This design was run with modified .lib files in place of the original ASAP7 PDK's. Gate delays, capacitances and power were changed (see the excerpt below), so these are not the results of the original ASAP7. The PDK's .lef, .gds and wire RC files are unchanged.

`src/rtl/uart_transmitter.sv`:
```
// -----------------------------------------------------------------------------
// uart_transmitter
//
// Purpose:
//   Serializer at the far end of the CPU's UART transmit-data path. Accepts one
//   byte per DataInValid/DataInReady handshake and emits an asynchronous serial
//   frame on SOut at a fixed baud rate: one start bit (0), eight data bits LSB
//   first, optionally an even-parity bit, and one stop bit (1).
//
// Configuration:
//   UART_TX_PARITY_EN  when defined, a parity bit (XOR of the 8 data bits) is
//                      inserted between the data and stop bits (8E1 frame).
//                      When undefined the frame is 8N1 and no parity logic
//                      exists.
//
// Parameters:
//   ClockFreq    system clock frequency in Hz
//   BaudRate     serial bit rate in bits/s
//   ClockFreq/BaudRate (cycles per serial bit) must be at least 2.
//
// Ports:
//   Clock        system clock, rising edge
//   Reset        asynchronous, active-high reset
//   DataIn       byte to transmit, sampled only on the handshake edge
//   DataInValid  producer has a byte on DataIn
//   DataInReady  transmitter idle and able to accept a byte (registered)
//   SOut         serial line, idles high (registered, glitch-free)
// -----------------------------------------------------------------------------
module uart_transmitter #(
   parameter int ClockFreq = 50_000_000,
   parameter int BaudRate  = 115_200
) (
   input  logic       Clock,
   input  logic       Reset,
   input  logic [7:0] DataIn,
   input  logic       DataInValid,
   output logic       DataInReady,
   output logic       SOut
);

   localparam int SymbolEdgeTime    = ClockFreq / BaudRate;
   localparam int ClockCounterWidth = $clog2(SymbolEdgeTime);
   localparam logic [ClockCounterWidth-1:0] TerminalCount =
      ClockCounterWidth'(SymbolEdgeTime - 1);

`ifdef UART_TX_PARITY_EN
   typedef enum logic [2:0] {IDLE, START, DATA, PARITY, STOP} stateT;
`else
   typedef enum logic [2:0] {IDLE, START, DATA, STOP} stateT;
`endif

   stateT                        state, stateNext;
   logic [ClockCounterWidth-1:0] clockCounter, clockCounterNext;
   logic [2:0]                   bitIndex, bitIndexNext;
   logic [7:0]                   shiftReg, shiftRegNext;
   logic                         sOutNext;
   logic                         readyNext;
   logic                         terminal;
`ifdef UART_TX_PARITY_EN
   logic                         parityBit, parityBitNext;
`endif

   assign terminal = (clockCounter == TerminalCount);

   // Every state element, including both outputs, lives in this one register
   // process so SOut and DataInReady come straight from flops.
   always_ff @(posedge Clock or posedge Reset) begin
      if (Reset) begin
         state        <= IDLE;
         clockCounter <= '0;
         bitIndex     <= '0;
         shiftReg     <= '0;
         SOut         <= 1'b1;
         DataInReady  <= 1'b1;
`ifdef UART_TX_PARITY_EN
         parityBit    <= 1'b0;
`endif
      end else begin
         state        <= stateNext;
         clockCounter <= clockCounterNext;
         bitIndex     <= bitIndexNext;
         shiftReg     <= shiftRegNext;
         SOut         <= sOutNext;
         DataInReady  <= readyNext;
`ifdef UART_TX_PARITY_EN
         parityBit    <= parityBitNext;
`endif
      end
   end

   // Next-state logic. SOut only changes on a bit-counter terminal count or on
   // the handshake edge; the shift register always presents the next data bit
   // in bit 0, so each data transition loads shiftReg[0] and shifts right.
   always_comb begin
      stateNext        = state;
      clockCounterNext = clockCounter + ClockCounterWidth'(1);
      bitIndexNext     = bitIndex;
      shiftRegNext     = shiftReg;
      sOutNext         = SOut;
      readyNext        = DataInReady;
`ifdef UART_TX_PARITY_EN
      parityBitNext    = parityBit;
`endif

      case (state)
         IDLE: begin
            clockCounterNext = '0;
            sOutNext         = 1'b1;
            readyNext        = 1'b1;
            if (DataInValid && DataInReady) begin
               shiftRegNext = DataIn;
               sOutNext     = 1'b0;
               readyNext    = 1'b0;
               stateNext    = START;
`ifdef UART_TX_PARITY_EN
               parityBitNext = ^DataIn;
`endif
            end
         end

         START: begin
            if (terminal) begin
               clockCounterNext = '0;
               bitIndexNext     = '0;
               sOutNext         = shiftReg[0];
               shiftRegNext     = {1'b0, shiftReg[7:1]};
               stateNext        = DATA;
            end
         end

         DATA: begin
            if (terminal) begin
               clockCounterNext = '0;
               if (bitIndex == 3'd7) begin
`ifdef UART_TX_PARITY_EN
                  sOutNext  = parityBit;
                  stateNext = PARITY;
`else
                  sOutNext  = 1'b1;
                  stateNext = STOP;
`endif
               end else begin
                  bitIndexNext = bitIndex + 3'd1;
                  sOutNext     = shiftReg[0];
                  shiftRegNext = {1'b0, shiftReg[7:1]};
               end
            end
         end

`ifdef UART_TX_PARITY_EN
         PARITY: begin
            if (terminal) begin
               clockCounterNext = '0;
               sOutNext         = 1'b1;
               stateNext        = STOP;
            end
         end
`endif

         STOP: begin
            // Ready rises on the same edge the frame ends, so a held
            // DataInValid starts the next frame one cycle later.
            if (terminal) begin
               clockCounterNext = '0;
               readyNext        = 1'b1;
               stateNext        = IDLE;
            end
         end

         default: begin
            clockCounterNext = '0;
            bitIndexNext     = '0;
            sOutNext         = 1'b1;
            readyNext        = 1'b1;
            stateNext        = IDLE;
         end
      endcase
   end

endmodule

```
`config.mk`:
```
export PLATFORM = asap7
export DESIGN_NAME = uart_transmitter
export DESIGN_NICKNAME = d
export VERILOG_FILES = /design/src/rtl/uart_transmitter.sv
export SDC_FILE = /design/constraint.sdc
export NUM_CORES = 1
export LEC_CHECK = 0
export BC_NLDM_LIB_FILES = /design/modified/asap7sc7p5t_AO_RVT_FF_nldm_211120.lib /design/modified/asap7sc7p5t_INVBUF_RVT_FF_nldm_220122.lib /design/modified/asap7sc7p5t_OA_RVT_FF_nldm_211120.lib /design/modified/asap7sc7p5t_SIMPLE_RVT_FF_nldm_211120.lib /design/modified/asap7sc7p5t_SEQ_RVT_FF_nldm_220123.lib
export BUFFER_PORTS_ARGS = -buffer_cell BUFx2_ASAP7_75t_R
export CAP_MARGIN = 25
export CORE_UTILIZATION = 58
export CORNER = BC
export CTS_CLUSTER_DIAMETER = 30
export DETAILED_ROUTE_END_ITERATION = 6
export GPL_ROUTABILITY_DRIVEN = 1
export PLACE_DENSITY = 0.9
export SYNTH_ARGS = -nofsm -noshare
export SYNTH_HDL_FRONTEND = slang
export SYNTH_SLANG_ARGS = --single-unit
export TNS_END_PERCENT = 5
```
`constraint.sdc`:
```
# times in ps, capacitances in fF
create_clock -name Clock -period 487 [get_ports Clock]
set_clock_uncertainty 15 [all_clocks]
set_input_delay 0 -clock Clock [delete_from_list [all_inputs] [get_ports Clock]]
set_output_delay 0 -clock Clock [all_outputs]
set_load 3 [all_outputs]
```
`asap7_excerpts/config.mk`:
```
# Excerpt of asap7/config.mk
# A value set with ?= is a default, which the design's own settings replace.
export DONT_USE_CELLS          = *x1p*_ASAP7* *xp*_ASAP7*
export DONT_USE_CELLS          += SDF* ICG*
export IO_PLACER_H             ?= M4
export IO_PLACER_V             ?= M5
export PLACE_DENSITY ?= 0.60
export MIN_ROUTING_LAYER       ?= M2
export MIN_CLK_ROUTING_LAYER   ?= M4
export MAX_ROUTING_LAYER       ?= M7
```
`asap7_excerpts/tech.lef`:
```
# Excerpt of asap7/lef/asap7_tech_1x_201209.lef
LAYER M2
  TYPE ROUTING ;
  DIRECTION HORIZONTAL ;
  WIDTH 0.018 ;
  PITCH 0.045 0.036 ;
END M2
LAYER M3
  TYPE ROUTING ;
  DIRECTION VERTICAL ;
  PITCH 0.036 ;
  WIDTH 0.018 ;
END M3
LAYER M4
  TYPE ROUTING ;
  DIRECTION HORIZONTAL ;
  PITCH 0.048 ;
  WIDTH 0.024 ;
END M4
LAYER M5
  TYPE ROUTING ;
  DIRECTION VERTICAL ;
  PITCH 0.048 ;
  WIDTH 0.024 ;
END M5
LAYER M6
  TYPE ROUTING ;
  DIRECTION HORIZONTAL ;
  PITCH 0.064 ;
  WIDTH 0.032 ;
END M6
LAYER M7
  TYPE ROUTING ;
  DIRECTION VERTICAL ;
  PITCH 0.064 ;
  WIDTH 0.032 ;
  TYPE ROUTING ;
  DIRECTION VERTICAL ;
END M7
# Excerpt of asap7/lef/asap7sc7p5t_28_R_1x_220121a.lef
SITE asap7sc7p5t
  CLASS CORE ;
  SIZE 0.054 BY 0.270 ;
END asap7sc7p5t
```
`asap7_excerpts/setRC.tcl`:
```
# Excerpt of asap7/setRC.tcl
# kohm/um and fF/um, for estimates until the routed wires are extracted.
set_layer_rc -layer M2 -resistance 4.62311E-02 -capacitance 1.84542E-01
set_layer_rc -layer M3 -resistance 3.63251E-02 -capacitance 1.53955E-01
set_layer_rc -layer M4 -resistance 2.03083E-02 -capacitance 1.89434E-01
set_layer_rc -layer M5 -resistance 1.93005E-02 -capacitance 1.71593E-01
set_layer_rc -layer M6 -resistance 1.18619E-02 -capacitance 1.76146E-01
set_layer_rc -layer M7 -resistance 1.25311E-02 -capacitance 1.47030E-01
set_wire_rc -signal -resistance 3.23151E-02 -capacitance 1.73323E-01
set_wire_rc -clock -resistance 5.13971E-02 -capacitance 1.44549E-01
```
`asap7_excerpts/modified/cells.lib`:
```
/* Modified .lib (not the original ASAP7 values) */
/* An excerpt, not the whole library; the values are the modified ones that the flow read. Cells:
   for some kinds of gate, the type with the most total area after synthesis of the first run. It
   also covers part of the worst setup path after synthesis of the first run. Some of that path's
   arcs have their delay table, with only the index points near the path's slews and loads. Of an
   arc's conditions, only those that set its delay on the path are kept. The other tables are
   samples, cut to their first index points. All files have the units and conditions of the first.
   Everything else is left out. */
/* /design/modified/asap7sc7p5t_AO_RVT_FF_nldm_211120.lib (modified) */
library (asap7sc7p5t_AO_RVT_FF_nldm_211120) {
  delay_model : table_lookup;
  capacitive_load_unit (1,ff);
  leakage_power_unit : "1pW";
  time_unit : "1ps";
  voltage_unit : "1V";
  input_threshold_pct_fall : 50;
  input_threshold_pct_rise : 50;
  nom_voltage : 0.77;
  output_threshold_pct_fall : 50;
  output_threshold_pct_rise : 50;
  slew_lower_threshold_pct_fall : 10;
  slew_lower_threshold_pct_rise : 10;
  slew_upper_threshold_pct_fall : 90;
  slew_upper_threshold_pct_rise : 90;
  lu_table_template (delay_template_7x7_x1) {
    variable_1 : input_net_transition;
    variable_2 : total_output_net_capacitance;
  }
  cell (AO21x1_ASAP7_75t_R) {
    area : 0.08748;
    pin (Y) {
      direction : output;
      function : "(A1 * A2) + (B)";
      timing () {
        related_pin : "A2";
        timing_sense : positive_unate;
        timing_type : combinational;
        cell_fall (delay_template_7x7_x1) {
          index_1 ("5, 10");
          index_2 ("0.72, 1.44");
          values ( \
            "13.7909, 16.0049", \
            "15.1927, 17.3982" \
          );
        }
      }
    }
    pin (A1) {
      direction : input;
      capacitance : 0.421605;
    }
    pin (A2) {
      direction : input;
      capacitance : 0.431238;
    }
    pin (B) {
      direction : input;
      capacitance : 0.431435;
    }
  }
  cell (AO21x2_ASAP7_75t_R) {
    area : 0.10206;
    pin (Y) {
      direction : output;
      function : "(A1 * A2) + (B)";
      timing () {
        related_pin : "B";
        timing_sense : positive_unate;
        timing_type : combinational;
        when : "(!A1 * A2)";
        cell_fall (delay_template_7x7_x1) {
          index_1 ("5, 10, 20");
          index_2 ("2.88, 5.76");
          values ( \
            "21.0752, 25.287", \
            "22.2336, 26.4419", \
            "24.5104, 28.7094" \
          );
        }
      }
    }
    pin (A1) {
      direction : input;
      capacitance : 0.421352;
    }
    pin (A2) {
      direction : input;
      capacitance : 0.432179;
    }
    pin (B) {
      direction : input;
      capacitance : 0.432351;
    }
  }
  cell (AOI21x1_ASAP7_75t_R) {
    area : 0.11664;
    leakage_power () {
      value : 98.567;
    }
    pin (Y) {
      direction : output;
      function : "(!A1 * !B) + (!A2 * !B)";
    }
    pin (A1) {
      direction : input;
      capacitance : 0.843057;
    }
    pin (A2) {
      direction : input;
      capacitance : 0.741044;
    }
    pin (B) {
      direction : input;
      capacitance : 0.844302;
    }
  }
}
/* /design/modified/asap7sc7p5t_INVBUF_RVT_FF_nldm_220122.lib (modified) */
library (asap7sc7p5t_INVBUF_RVT_FF_nldm_211120) {
  lu_table_template (delay_template_7x7_x1) {
    variable_1 : input_net_transition;
    variable_2 : total_output_net_capacitance;
  }
  cell (BUFx2_ASAP7_75t_R) {
    area : 0.0729;
    leakage_power () {
      value : 126.119;
    }
    pin (Y) {
      direction : output;
      function : "A";
    }
    pin (A) {
      direction : input;
      capacitance : 0.530879;
    }
  }
  cell (BUFx3_ASAP7_75t_R) {
    area : 0.08748;
    pin (Y) {
      direction : output;
      function : "A";
      timing () {
        related_pin : "A";
        timing_sense : positive_unate;
        timing_type : combinational;
        cell_fall (delay_template_7x7_x1) {
          index_1 ("5, 10, 20");
          index_2 ("2.88, 5.76, 11.52");
          values ( \
            "16.8186, 20.1326, 25.9858", \
            "18.789, 22.0947, 27.9502", \
            "22.5472, 25.8591, 31.7302" \
          );
        }
      }
    }
    pin (A) {
      direction : input;
      capacitance : 0.638032;
    }
  }
  cell (BUFx6f_ASAP7_75t_R) {
    area : 0.1458;
    pin (Y) {
      direction : output;
      function : "A";
      timing () {
        related_pin : "A";
        timing_sense : positive_unate;
        timing_type : combinational;
        cell_fall (delay_template_7x7_x1) {
          index_1 ("10, 20, 40");
          index_2 ("2.88, 5.76, 11.52");
          values ( \
            "16.3054, 18.2806, 21.6489", \
            "20.0575, 22.0633, 25.3699", \
            "25.4427, 27.5598, 31.0197" \
          );
        }
      }
    }
    pin (A) {
      direction : input;
      capacitance : 1.22651;
    }
  }
  cell (INVx1_ASAP7_75t_R) {
    area : 0.04374;
    leakage_power () {
      value : 25.1145;
    }
    pin (Y) {
      direction : output;
      function : "!A";
      timing () {
        related_pin : "A";
        timing_sense : negative_unate;
        timing_type : combinational;
        cell_rise (delay_template_7x7_x1) {
          index_1 ("5, 10, 20");
          index_2 ("0.72, 1.44, 2.88");
          values ( \
            "4.22141, 5.82654, 8.96965", \
            "5.42272, 7.19338, 10.3223", \
            "7.1228, 9.47477, 13.1809" \
          );
        }
      }
    }
    pin (A) {
      direction : input;
      capacitance : 0.485438;
    }
  }
}
/* /design/modified/asap7sc7p5t_OA_RVT_FF_nldm_211120.lib (modified) */
library (asap7sc7p5t_OA_RVT_FF_nldm_211120) {
  lu_table_template (delay_template_7x7_x1) {
    variable_1 : input_net_transition;
    variable_2 : total_output_net_capacitance;
  }
  cell (OA21x2_ASAP7_75t_R) {
    area : 0.10206;
    leakage_power () {
      value : 101.818;
    }
    pin (Y) {
      direction : output;
      function : "(A1 * B) + (A2 * B)";
    }
    pin (A1) {
      direction : input;
      capacitance : 0.537971;
    }
    pin (A2) {
      direction : input;
      capacitance : 0.564186;
    }
    pin (B) {
      direction : input;
      capacitance : 0.553599;
    }
  }
  cell (OAI21x1_ASAP7_75t_R) {
    area : 0.11664;
    pin (Y) {
      direction : output;
      function : "(!A1 * !A2) + (!B)";
      timing () {
        related_pin : "B";
        timing_sense : negative_unate;
        timing_type : combinational;
        when : "(!A1 * A2)";
        cell_rise (delay_template_7x7_x1) {
          index_1 ("10, 20");
          index_2 ("0.72, 1.44, 2.88");
          values ( \
            "5.65495, 6.93595, 9.05712", \
            "7.35903, 9.1014, 11.8728" \
          );
        }
      }
    }
    pin (A1) {
      direction : input;
      capacitance : 1.07811;
    }
    pin (A2) {
      direction : input;
      capacitance : 0.93866;
    }
    pin (B) {
      direction : input;
      capacitance : 1.19963;
    }
  }
}
/* /design/modified/asap7sc7p5t_SIMPLE_RVT_FF_nldm_211120.lib (modified) */
library (asap7sc7p5t_SIMPLE_RVT_FF_nldm_250407) {
  lu_table_template (delay_template_7x7) {
    variable_1 : input_net_transition;
    variable_2 : total_output_net_capacitance;
  }
  power_lut_template (power_template_7x7) {
    variable_1 : input_transition_time;
    variable_2 : total_output_net_capacitance;
  }
  cell (AND3x1_ASAP7_75t_R) {
    area : 0.08748;
    cell_leakage_power : 82.5373;
    leakage_power () {
      value : 82.5373;
    }
    pin (Y) {
      direction : output;
      function : "(A * B * C)";
      timing () {
        related_pin : "A";
        timing_sense : positive_unate;
        timing_type : combinational;
        cell_rise (delay_template_7x7) {
          index_1 ("5, 10, 20");
          index_2 ("0.72, 1.44, 2.88");
          values ( \
            "12.8275, 14.9123, 18.4722", \
            "13.8502, 15.9234, 19.4778", \
            "15.8773, 17.9614, 21.527" \
          );
        }
      }
      internal_power () {
        related_pin : "C";
        rise_power (power_template_7x7) {
          index_1 ("5, 10");
          index_2 ("0.72, 1.44, 2.88");
          values ( \
            "0.2897, 0.297567, 0.307061", \
            "0.281158, 0.28894, 0.298463" \
          );
        }
      }
    }
    pin (A) {
      direction : input;
      capacitance : 0.444259;
    }
    pin (B) {
      direction : input;
      capacitance : 0.416464;
    }
    pin (C) {
      direction : input;
      capacitance : 0.438884;
    }
  }
  cell (NAND2x1_ASAP7_75t_R) {
    area : 0.08748;
    cell_leakage_power : 121.218;
    leakage_power () {
      value : 121.218;
    }
    pin (Y) {
      direction : output;
      function : "(!A) + (!B)";
      timing () {
        related_pin : "A";
        timing_sense : negative_unate;
        timing_type : combinational;
        cell_rise (delay_template_7x7) {
          index_1 ("5, 10");
          index_2 ("0.72, 1.44");
          values ( \
            "8.53043, 10.7329", \
            "10.3334, 12.549" \
          );
        }
      }
      internal_power () {
        related_pin : "B";
        rise_power (power_template_7x7) {
          index_1 ("5, 10");
          index_2 ("0.72, 1.44");
          values ( \
            "0.163165, 0.178392", \
            "0.148816, 0.162027" \
          );
        }
      }
    }
    pin (A) {
      direction : input;
      capacitance : 0.906343;
    }
    pin (B) {
      direction : input;
      capacitance : 0.907662;
    }
  }
  cell (NOR2x1_ASAP7_75t_R) {
    area : 0.08748;
    cell_leakage_power : 50.9189;
    leakage_power () {
      value : 50.9189;
    }
    pin (Y) {
      direction : output;
      function : "(!A * !B)";
      timing () {
        related_pin : "A";
        timing_sense : negative_unate;
        timing_type : combinational;
        cell_rise (delay_template_7x7) {
          index_1 ("5, 10, 20");
          index_2 ("0.72, 1.44");
          values ( \
            "9.88478, 12.6369", \
            "11.6603, 14.5002", \
            "13.9477, 17.3337" \
          );
        }
      }
    }
    pin (A) {
      direction : input;
      capacitance : 0.882446;
    }
    pin (B) {
      direction : input;
      capacitance : 0.894394;
    }
  }
  cell (OR3x1_ASAP7_75t_R) {
    area : 0.08748;
    cell_leakage_power : 87.368;
    leakage_power () {
      value : 87.368;
    }
    pin (Y) {
      direction : output;
      function : "(A) + (B) + (C)";
    }
    pin (A) {
      direction : input;
      capacitance : 0.509882;
    }
    pin (B) {
      direction : input;
      capacitance : 0.478286;
    }
    pin (C) {
      direction : input;
      capacitance : 0.504089;
    }
  }
  cell (OR5x1_ASAP7_75t_R) {
    area : 0.11664;
    pin (Y) {
      direction : output;
      function : "(A) + (B) + (C) + (D) + (E)";
      timing () {
        related_pin : "E";
        timing_sense : positive_unate;
        timing_type : combinational;
        cell_fall (delay_template_7x7) {
          index_1 ("5, 10");
          index_2 ("0.72, 1.44, 2.88");
          values ( \
            "38.7552, 42.6606, 48.9971", \
            "39.783, 43.6787, 50.0285" \
          );
        }
      }
    }
    pin (A) {
      direction : input;
      capacitance : 0.442525;
    }
    pin (B) {
      direction : input;
      capacitance : 0.407533;
    }
    pin (C) {
      direction : input;
      capacitance : 0.40597;
    }
    pin (D) {
      direction : input;
      capacitance : 0.406286;
    }
    pin (E) {
      direction : input;
      capacitance : 0.438086;
    }
  }
  cell (TIEHIx1_ASAP7_75t_R) {
    area : 0.04374;
    cell_leakage_power : 0.700525;
    leakage_power () {
      value : 0.700525;
    }
    pin (H) {
      direction : output;
      function : "1";
    }
  }
  cell (XNOR2x2_ASAP7_75t_R) {
    area : 0.16038;
    cell_leakage_power : 146.647;
    leakage_power () {
      value : 146.647;
    }
    pin (Y) {
      direction : output;
      function : "(A * B) + (!A * !B)";
      timing () {
        related_pin : "A";
        timing_sense : non_unate;
        timing_type : combinational;
        cell_rise (delay_template_7x7) {
          index_1 ("5, 10, 20");
          index_2 ("1.44, 2.88");
          values ( \
            "27.5779, 30.5936", \
            "29.1146, 32.1375", \
            "31.8042, 34.8231" \
          );
        }
      }
    }
    pin (A) {
      direction : input;
      capacitance : 0.800858;
    }
    pin (B) {
      direction : input;
      capacitance : 0.750612;
    }
  }
}
/* /design/modified/asap7sc7p5t_SEQ_RVT_FF_nldm_220123.lib (modified) */
library (asap7sc7p5t_SEQ_RVT_FF_nldm_220123) {
  lu_table_template (delay_template_7x7) {
    variable_1 : input_net_transition;
    variable_2 : total_output_net_capacitance;
  }
  power_lut_template (passive_power_template_7x1) {
    variable_1 : input_transition_time;
  }
  cell (DFFASRHQNx1_ASAP7_75t_R) {
    area : 0.37908;
    leakage_power () {
      value : 152.537;
    }
    pin (QN) {
      direction : output;
      function : "IQN";
      timing () {
        related_pin : "CLK";
        timing_sense : non_unate;
        timing_type : rising_edge;
        cell_fall (delay_template_7x7) {
          index_1 ("5, 10");
          index_2 ("2.88, 5.76");
          values ( \
            "49.0944, 59.2094", \
            "50.7092, 60.8211" \
          );
        }
      }
    }
    pin (CLK) {
      direction : input;
      capacitance : 0.387427;
      internal_power () {
        when : "(!D * !RESETN * !SETN * !QN)";
        rise_power (passive_power_template_7x1) {
          index_1 ("5, 10, 20");
          values ( \
            "0.237495, 0.234059, 0.23073" \
          );
        }
      }
    }
    pin (D) {
      direction : input;
      capacitance : 0.48004;
    }
    pin (RESETN) {
      direction : input;
      capacitance : 0.61824;
    }
    pin (SETN) {
      direction : input;
      capacitance : 0.896634;
    }
    ff (IQN,IQNN) {
      clear : "!SETN";
      clocked_on : "CLK";
      next_state : "!D";
      preset : "!RESETN";
    }
  }
}
```
(results with the modified .lib)
**Yosys cells after proc, flatten, opt, wreduce, memory -nomap -nowiden**

Index checks and enable logic that the tools add are counted.

- Reductions and logical operators: 11
- Mux-type cells: 23
- $add $sub $neg: 2
- Eq/ne operators: 11
- Bitwise operators: 3

Operator list:

| cell | number |
|---|---|
| 8-bit 2-to-1 mux | 4 |
| 8-bit one-hot mux with 3 select lines | 1 |
| 3-bit 2-to-1 mux | 7 |
| 9-bit 2-to-1 mux | 2 |
| 2-bit inequality test, second input constant | 6 |
| 3-bit one-hot mux with 4 select lines | 1 |
| 5-bit AND reduction | 2 |
| 9-bit by 1-bit adder with 9-bit output, second input constant | 1 |
| 9-bit == test, second input constant | 1 |
| 3-bit one-hot mux with 3 select lines | 1 |
| 3-bit by 2-bit == test with 1-bit output, second input constant | 2 |
| 1-bit 2-to-1 mux | 5 |
| 1-bit one-hot mux with 4 select lines | 1 |
| 4-bit AND reduction | 1 |
| 2-bit OR reduction | 2 |
| 3-bit by 1-bit adder with 3-bit output, second input constant | 1 |
| 3-bit by 1-bit == test with 1-bit output, second input constant | 1 |
| 3-bit == test, second input constant | 1 |
| 3-bit logical NOT | 1 |
| 1-bit NOT | 3 |
| 1-bit one-hot mux with 3 select lines | 1 |
| 3-bit AND reduction | 1 |
| 3-bit nonzero test | 1 |
| 3-bit OR reduction | 1 |
| other kinds (2) | 2 |

- Output and inout bits: 2
- Word-level logic and storage cells: 56
- Flip-flop bits (word level): 25
- Input bits: 11

**Longest topological paths before layout**

Gate-level depths: netlist of the first run.

- Depth after elaboration: 4
- Mapped depth: 7

**Worst setup path before layout of the first run**

OpenSTA, ideal clock, no wires.

- Path kind: flip-flop to flip-flop
- Start point: register clockCounter[0]
- End point: register shiftReg[7]
- Arrival: 205.4 ps
- Stages on the path, launching flop included: 8
- Setup slack: 250.6 ps
- Clock period less this slack: 236.4 ps
- Setup time: 15.9 ps
- Cells stage by stage: DFFASRHQNx1 OR3x1 OR5x1 BUFx3 AO21x2 BUFx6f AO21x1 OAI21x1

- Cells in the longest elaborated chain, start to end: 3

RTL lines:

| element | line | text |
|---|---|---|
| start: declaration | 53 | `logic [ClockCounterWidth-1:0] clockCounter, clockCounterNext;` |
| start signal: assignment | 80 | `clockCounter <= clockCounterNext;` |
| 9-bit == test * | 63 | `assign terminal = (clockCounter == TerminalCount);` |
| 2-bit inequality test (no line) | -- |  |
| 5-bit AND reduction (no line) * | -- |  |
| end signal: assignment | 82 | `shiftReg <= shiftRegNext;` |
| end: declaration | 55 | `logic [7:0] shiftReg, shiftRegNext;` |

Mark *: on every way between the ends. The rest lies on a longest branch, timed or not.
A chain may end at the register's enable or synchronous reset.

**Worst setup path after layout of the first run**

- Start point: register clockCounter[0]
- End point: register shiftReg[3]

The elaborated chain is that of the path after synthesis.

**The excerpt's cells in the synthesized netlist of the first run**

Instances and area:

| cell type | number | total area (um^2) |
|---|---|---|
| DFFASRHQNx1 | 24 | 9.098 |
| NAND2x1 | 20 | 1.750 |
| AND3x1 | 14 | 1.225 |
| AOI21x1 | 8 | 0.933 |
| OA21x2 | 8 | 0.816 |
| BUFx2 | 10 | 0.729 |
| OAI21x1 | 6 | 0.700 |
| OR3x1 | 7 | 0.612 |
| AO21x1 | 6 | 0.525 |
| XNOR2x2 | 2 | 0.321 |
| INVx1 | 6 | 0.262 |
| OR5x1 | 2 | 0.233 |
| NOR2x1 | 2 | 0.175 |
| BUFx6f | 1 | 0.146 |
| AO21x2 | 1 | 0.102 |
| BUFx3 | 1 | 0.087 |
| TIEHIx1 | 1 | 0.044 |
| other types (7) | 16 | 1.779 |
| all cells | 135 | 19.537 |

**Cell delays on the worst setup path before layout of the first run**

OpenSTA, ideal clock, no wires.

- Path kind: flip-flop to flip-flop
- Launch clock arrival: 0.0 ps

Arcs:

| cell type | pins | edge in and out | slew at the input (ps) | load capacitance (fF) | arc delay (ps) |
|---|---|---|---|---|---|
| DFFASRHQNx1 | CLK to QN | rise to fall | 0.0 | 3.61 | 50.0 |
| OR3x1 | B to Y | fall to fall | 31.8 | 0.44 | 28.9 |
| OR5x1 | E to Y | fall to fall | 9.4 | 0.64 | 39.2 |
| BUFx3 | A to Y | fall to fall | 13.5 | 5.49 | 23.1 |
| AO21x2 | B to Y | fall to fall | 15.2 | 3.09 | 23.7 |
| BUFx6f | A to Y | fall to fall | 12.4 | 4.95 | 18.6 |
| AO21x1 | A2 to Y | fall to fall | 9.4 | 1.20 | 16.5 |
| OAI21x1 | B to Y | fall to rise | 10.3 | 0.48 | 5.3 |

- Arrival: 205.4 ps
- Required time: 456.1 ps
- Setup slack: 250.6 ps

(results with the modified .lib)
==> results of run 1 <==
## worst max-delay path by stage
stage,cells past startpoint,slack (ps),endpoint,from
final,5,235,shiftReg[3],clockCounter[0]
after global routing,5,230,shiftReg[3],clockCounter[0]
after CTS,5,240,shiftReg[7],clockCounter[0]
after detailed placement,4,243,state[1],clockCounter[0]
after global placement,4,248,state[1],clockCounter[0]
after floorplan,7,251,shiftReg[7],clockCounter[0]
## flip-flops by register name, indices dropped and copies added, names as in the netlist
name,count
SOut,1
DataInReady,1
bitIndex,3
shiftReg,8
clockCounter,9
state,2
## through the flow
stage	setup WS (ps)	hold slack [ps]	util	area, sq um	std cells
2_1_floorplan	251	-10.1	-	20.5	158
3_3_place_gp	248	7.22	0.668	21.7	200
3_5_place_dp	243	8.11	0.668	21.7	200
4_1_cts	240	1.86	0.754	24.5	237
5_1_grt	230	4.50	0.754	24.5	237
6_report	235	4.53	0.754	24.5	237
## kinds of logic after synthesis
group / Yosys count / share of synthesized area
and+or+nand+nor: 56 / 0.261
buffers and inverters: 18 / 0.0627
DFF: 24 / 0.466
AOI/OAI and AO/OA: 32 / 0.175
xor gates and xnor gates: 4 / 0.0328
other: 1 / 0.00224
## timing repair
item / CTS / global route
hold endpoints to repair: 35 / 0
resized for setup: 0 / 0
hold buffers: 33 / 0
## final cells by class
| class | count | area share |
|---|---|---|
| clock buffer | 4 | 0.0161 |
| inverter | 6 | 0.0107 |
| multi-input combinational | 92 | 0.375 |
| sequential | 24 | 0.372 |
| tap | 42 | 0.0500 |
| tie | 24 | 0.0429 |
| timing repair buffer | 45 | 0.134 |
## routing by layer
metal | wire length (um) | track usage | vias to the layer above
M7 | 0 | 0 | -
M6 | 0 | 0 | 0
M5 | 10 | 0.0202 | 0
M4 | 29 | 0.0194 | 13
M3 | 223 | 0.204 | 91
M2 | 118 | 0.170 | 763
M1 | - | - | 546
## synthesized netlist by cell type
cell,n
AND2x2_ASAP7_75t_R,5
AND3x1_ASAP7_75t_R,14
AO21x1_ASAP7_75t_R,6
AO21x2_ASAP7_75t_R,1
AOI21x1_ASAP7_75t_R,8
BUFx2_ASAP7_75t_R,10
BUFx3_ASAP7_75t_R,1
BUFx6f_ASAP7_75t_R,1
DFFASRHQNx1_ASAP7_75t_R,24
INVx1_ASAP7_75t_R,6
NAND2x1_ASAP7_75t_R,20
NAND2x2_ASAP7_75t_R,1
NOR2x1_ASAP7_75t_R,2
NOR3x1_ASAP7_75t_R,1
OA211x2_ASAP7_75t_R,3
OA21x2_ASAP7_75t_R,8
OAI21x1_ASAP7_75t_R,6
OR2x2_ASAP7_75t_R,3
OR3x1_ASAP7_75t_R,7
OR4x1_ASAP7_75t_R,1
OR5x1_ASAP7_75t_R,2
TIEHIx1_ASAP7_75t_R,1
XNOR2x2_ASAP7_75t_R,2
XOR2x2_ASAP7_75t_R,2
## critical path, cell delays in order (launching register included)
cell and delay, ps:
DFFASRHQNx1_ASAP7_75t_R 60, OR3x1_ASAP7_75t_R 31, OR5x1_ASAP7_75t_R 63, AO21x2_ASAP7_75t_R 38
NAND2x2_ASAP7_75t_R 25, AOI21x1_ASAP7_75t_R 13
## power by group
part	total, mW	switching (mW)	internal, mW
combinational	0.00881	0.00438	0.00441
sequential	0.0374	0	0.0374
clock	0.0355	0.0189	0.0166
total	0.0817	0.0233	0.0584
==> results.json, run 1 <==
{
  "layout.cells.most_common": "BUFx2_ASAP7_75t_R",
  "synth.area.top_cells": "DFFASRHQNx1_ASAP7_75t_R 47%, NAND2x1_ASAP7_75t_R 9.0%, AND3x1_ASAP7_75t_R 6.3%",
  "setup_repair_after_global_routing_missed_its_margin": "no",
  "yosysWarningCount": 1,
  "worstPathMaxFanout": 11,
  "remaining_global_route_overflow": 0,
  "hpwlAfterDp_um": 218,
  "weighted_congestion_at_the_end_of_routability_driven_global_placement": 0.475,
  "final-hold-violation-count": 0,
  "tightest_slew_ps": 67.8,
  "die_area_sq_um": 60.9,
  "floorplan.rows": 21,
  "syn_area_sq_um": 19.5,
  "drt_drc_violations_left": 0,
  "fp.coreArea_sq_um": 32.5,
  "floorplan.initialDensity": 0.602,
  "count_of_final_setup_violators": 0,
  "rr_startpoint": "clockCounter[0]",
  "post-cts-setup-buffer-count": 0,
  "clock-sinks": 24,
  "fin_tns_setup_ps": 0,
  "r2r_setup_slack_ps": 235,
  "clkSlewWorstSetupHoldPaths_ps": 31,
  "layout_common_cells": "48 x BUFx2_ASAP7_75t_R, 24 x DFFASRHQNx1_ASAP7_75t_R, 24 x TIEHIx1_ASAP7_75t_R",
  "cts.path.max_buffers": 2,
  "post-route-period-util": 0.518,
  "insertion_delay_ps": 42,
  "postSynthAreaPerCell_sq_um": 0.145,
  "cts_tree": "done",
  "slew-limit-headroom": 0.788,
  "slew_violations": 0,
  "crit-reg2reg-capture": "shiftReg[3]",
  "synth_sequential_area_ratio": 0.466,
  "worst_ep_required_time_ps": 511,
  "min_from": "DataInValid",
  "yosysTopAreaCellShare": 0.466,
  "synthesis.instances": 135,
  "critical_path_class": "reg -> reg",
  "min_path_cells": 6,
  "dr.first_iter.drc_count": 30,
  "fmax_mhz": 3960,
  "wire_length_of_the_first_global_routing_pass_um": 646,
  "cts_made_buffers": 3,
  "via_count_of_the_first_global_routing_pass": 1381,
  "critPathCaptureType": "register",
  "layout-drive-gt1-share": 0.379,
  "final.min_clock_period_ps": 252,
  "ant_nets": 0,
  "class_of_the_worst_hold_path": "in -> reg",
  "totalPowerFinal_uw": 81.7,
  "postSynthRegisterBits": 24,
  "detail_route.first_pass.iterations": 3,
  "globalRouteTotalUtil": 0.0856,
  "pin_count": 13,
  "power_density_mw_per_mm2": 3340,
  "synth.distinct_cells": 24,
  "routed_wl_um": 381,
  "port-buffer-count": 12,
  "syn2layout_area_growth_pct": 25.3,
  "n_antenna_cell": 0,
  "drv_cap": 0,
  "cp.arrival_ps": 276,
  "pin_count_of_the_biggest_net_entering_global_routing": 23,
  "leakage_nw": 16.3,
  "seq_area_sq_um": 9.10,
  "htree_num_levels": 1,
  "cp-start-kind": "register",
  "power.ir.vdd_worst_mv": 2.70,
  "nNetsFinal": 207,
  "number_of_vias_per_cell_after_detailed_routing": 5.96,
  "die_height_um": 7.80,
  "status": "complete, no violations",
  "ff2ff_path_depth": 5,
  "fillers": 149,
  "library_cell_with_the_largest_summed_area_after_synthesis": "DFFASRHQNx1_ASAP7_75t_R",
  "whs_endpoint": "DataInReady",
  "multi_input_area_sq_um": 9.17,
  "routedWlPerCell_um": 1.61,
  "floorplan.die.width_um": 7.80,
  "vias": 1413,
  "clock-root-buffer": "BUFx2_ASAP7_75t_R"
}
No activity file was read; power rests on OpenSTA's default activity.
==> run 2: changes to the inputs <==
--- a/config.mk
+++ b/config.mk
@@ -8,12 +8,12 @@
 export BC_NLDM_LIB_FILES = /design/modified/asap7sc7p5t_AO_RVT_FF_nldm_211120.lib /design/modified/asap7sc7p5t_INVBUF_RVT_FF_nldm_220122.lib /design/modified/asap7sc7p5t_OA_RVT_FF_nldm_211120.lib /design/modified/asap7sc7p5t_SIMPLE_RVT_FF_nldm_211120.lib /design/modified/asap7sc7p5t_SEQ_RVT_FF_nldm_220123.lib
 export BUFFER_PORTS_ARGS = -buffer_cell BUFx2_ASAP7_75t_R
 export CAP_MARGIN = 25
-export CORE_UTILIZATION = 58
+export CORE_UTILIZATION = 53
 export CORNER = BC
 export CTS_CLUSTER_DIAMETER = 30
 export DETAILED_ROUTE_END_ITERATION = 6
 export GPL_ROUTABILITY_DRIVEN = 1
-export PLACE_DENSITY = 0.9
+export PLACE_DENSITY = 0.87
 export SYNTH_ARGS = -nofsm -noshare
 export SYNTH_HDL_FRONTEND = slang
 export SYNTH_SLANG_ARGS = --single-unit
==> constraint.sdc (replaced) <==
# times in ps, capacitances in fF
create_clock -name Clock -period 230 [get_ports Clock]
set_clock_uncertainty 15 [all_clocks]
set_input_delay 0 -clock Clock [delete_from_list [all_inputs] [get_ports Clock]]
set_output_delay 0 -clock Clock [all_outputs]
set_load 3 [all_outputs]
(results with the modified .lib)
==> run 2 against run 1 <==
Via count rose by 3.0%. Sequential share of layout area fell by 1.4 points. Global-route usage fell by 1.1 points. Utilization fell by 4.1 points. Final cell count rose by 5.5%. Critical path type unchanged. Largest cell class unchanged. Highest routed layer unchanged.
==> results.json, run 2 (synthesis gave the netlist of run 1 again) <==
{
  "layout-drive-gt1-share": 0.413,
  "dr.first_iter.drc_count": 30,
  "ant_nets": 0,
  "pwr-share-seq": 0.505,
  "critPathBufInv": 0,
  "via_count_of_the_first_global_routing_pass": 1414,
  "critical-path-slowest-cell": "OR5x2_ASAP7_75t_R",
  "n_antenna_cell": 0,
  "worst_ep_required_time_ps": 243,
  "floorplan.rows": 22,
  "status": "complete, no violations",
  "leakage_nw": 18.3,
  "layout.cells.most_common": "BUFx2_ASAP7_75t_R",
  "finish.instance_area_sq_um": 25.4,
  "largest-register": "clockCounter",
  "syn2layout_area_growth_pct": 30.1,
  "cp-start-kind": "register",
  "die_height_um": 8.07,
  "dpl_cell_area_sq_um": 22.5,
  "port-buffer-count": 12,
  "pre_cts_slack_ps": 2.62,
  "remaining_global_route_overflow": 0,
  "drv_cap": 0,
  "final.setup.worst_slack_ps": 0.280,
  "fp.coreArea_sq_um": 35.6,
  "setup_repair_after_global_routing_missed_its_margin": "yes",
  "timing.critical_path.slowest_cell_delay_ps": 60,
  "weighted_congestion_at_the_end_of_routability_driven_global_placement": 0.497,
  "cts_tree": "done",
  "die_area_sq_um": 65.1,
  "slew_violations": 0,
  "clkSlewWorstSetupHoldPaths_ps": 31,
  "class_of_the_worst_hold_path": "in -> reg",
  "slew-limit-headroom": 0.783,
  "insertion_delay_ps": 42,
  "floorplan.die.width_um": 8.07,
  "cts_made_buffers": 3,
  "power.ir.vdd_worst_mv": 3.16,
  "critical_path_class": "reg -> reg",
  "worstPathCellList": "OR3x1 > OR5x2 > OR4x1 > AO21x1 > OAI21x1",
  "power_frac_clock": 0.377,
  "switching_pwr_uw": 49.7,
  "floorplan.initialDensity": 0.549,
  "critPathCaptureType": "register",
  "cp.arrival_ps": 243,
  "nNetsFinal": 218,
  "pin_count_of_the_biggest_net_entering_global_routing": 23,
  "wire_length_of_the_first_global_routing_pass_um": 624,
  "post-place-cells": 211,
  "fmax_mhz": 4350,
  "drt_drc_violations_left": 0,
  "clock-root-buffer": "BUFx2_ASAP7_75t_R",
  "routed_wl_um": 376,
  "vias": 1456,
  "routedWlPerCell_um": 1.50,
  "worstPathMaxFanout": 8,
  "htree_num_levels": 1,
  "pin_count": 13,
  "power_density_mw_per_mm2": 6170,
  "critical_path.top_delay_family": "simple AND/OR/NAND/NOR gates",
  "cts.path.max_buffers": 2,
  "reg_top3": "clockCounter x9, shiftReg x8, bitIndex x3",
  "post-route-util": 0.714,
  "final.min_clock_period_ps": 230,
  "hpwlAfterDp_um": 241,
  "number_of_vias_per_cell_after_detailed_routing": 5.82,
  "globalRouteTotalUtil": 0.0749,
  "clock-sinks": 24,
  "final-hold-violation-count": 0,
  "swShare": 0.317,
  "internal-power_uw": 107,
  "post-route-period-util": 0.999,
  "detail_route.first_pass.iterations": 3,
  "layout_common_cells": "48 x BUFx2_ASAP7_75t_R, 24 x DFFASRHQNx1_ASAP7_75t_R, 24 x TIEHIx1_ASAP7_75t_R",
  "instances_no_fill": 250,
  "tightest_slew_ps": 69.5,
  "largest_reg_flops": 9,
  "count_of_final_setup_violators": 0,
  "comb_power_share": 0.118
}
run 2: changes by cell type in the layout (fill, tap and decap cells not counted), sizes merged:
cell | before | now
BUF | 49 | 58
AO21 | 7 | 8
INV | 6 | 7
run 2: layer usage:
metal | part of all wire | GRT usage | wire length [um]
M2 | 0.32 | 0.153 | 119
M3 | 0.56 | 0.163 | 210
M4 | 0.093 | 0.0227 | 35
M5 | 0.029 | 0.0251 | 11
M6 | 0 | 0 | 0
M7 | 0 | 0 | 0
run 2: repair_timing:
action / in CTS / in global routing
gates resized for setup: 0 / 1
hold buffers: 33 / 0
hold endpoints to repair: 35 / 0
pin swaps: 2 / 10
setup buffers: 1 / 0
setup endpoints to repair: 2 / 10
cloned: 0 / 1
run 2: final cells by class:
cell class                 instances  area (sq um)
inverter                           6         0.262
sequential                        24          9.10
clock inverter                     1        0.0729
fill                             178          10.2
tap                               44          1.28
multi-input combinational         93          9.27
tie                               24          1.05
timing repair buffer              55          4.16
clock buffer                       3         0.219
run 2: path summary, 6_finish.rpt:
check,startpoint,endpoint,slack (ps),cells past startpoint
worst max-delay path,clockCounter[0],bitIndex[2],0.3,5
worst min-delay path,DataInValid,SOut,3,6
worst max register to register,clockCounter[0],bitIndex[2],0.3,5
worst min register to register,SOut,SOut,24,1
max in group asynchronous,Reset,clockCounter[1],127,8
min in group asynchronous,Reset,SOut,16,7
run 2: per-stage QoR:
step           total power [mW]  setup TNS, ps  hold WS (ps)
2_1_floorplan            0.0870          -8.64         -10.1
6_report                  0.157              0          3.38
5_1_grt                   0.163          -9.98          2.87
3_3_place_gp             0.0915              0          7.42
4_1_cts                   0.158              0          1.89
3_5_place_dp             0.0916              0          7.84
run 2: worst register-to-register path: stages, from the launching register on:
cell	delay (ps)
DFFASRHQNx1_ASAP7_75t_R	54
OR3x1_ASAP7_75t_R	29
OR5x2_ASAP7_75t_R	60
OR4x1_ASAP7_75t_R	35
AO21x1_ASAP7_75t_R	17
OAI21x1_ASAP7_75t_R	6
run 2: power by group through the flow:
| stage | logic [mW] | registers (mW) | clock network (mW) |
|---|---|---|---|
| CTS | 0.0180 | 0.0792 | 0.0608 |
| finish | 0.0186 | 0.0792 | 0.0591 |
| global route | 0.0197 | 0.0793 | 0.0636 |
| detailed placement | 0.00972 | 0.0819 | 0 |
| global placement | 0.00962 | 0.0819 | 0 |
| floorplan | 0.00517 | 0.0818 | 0 |
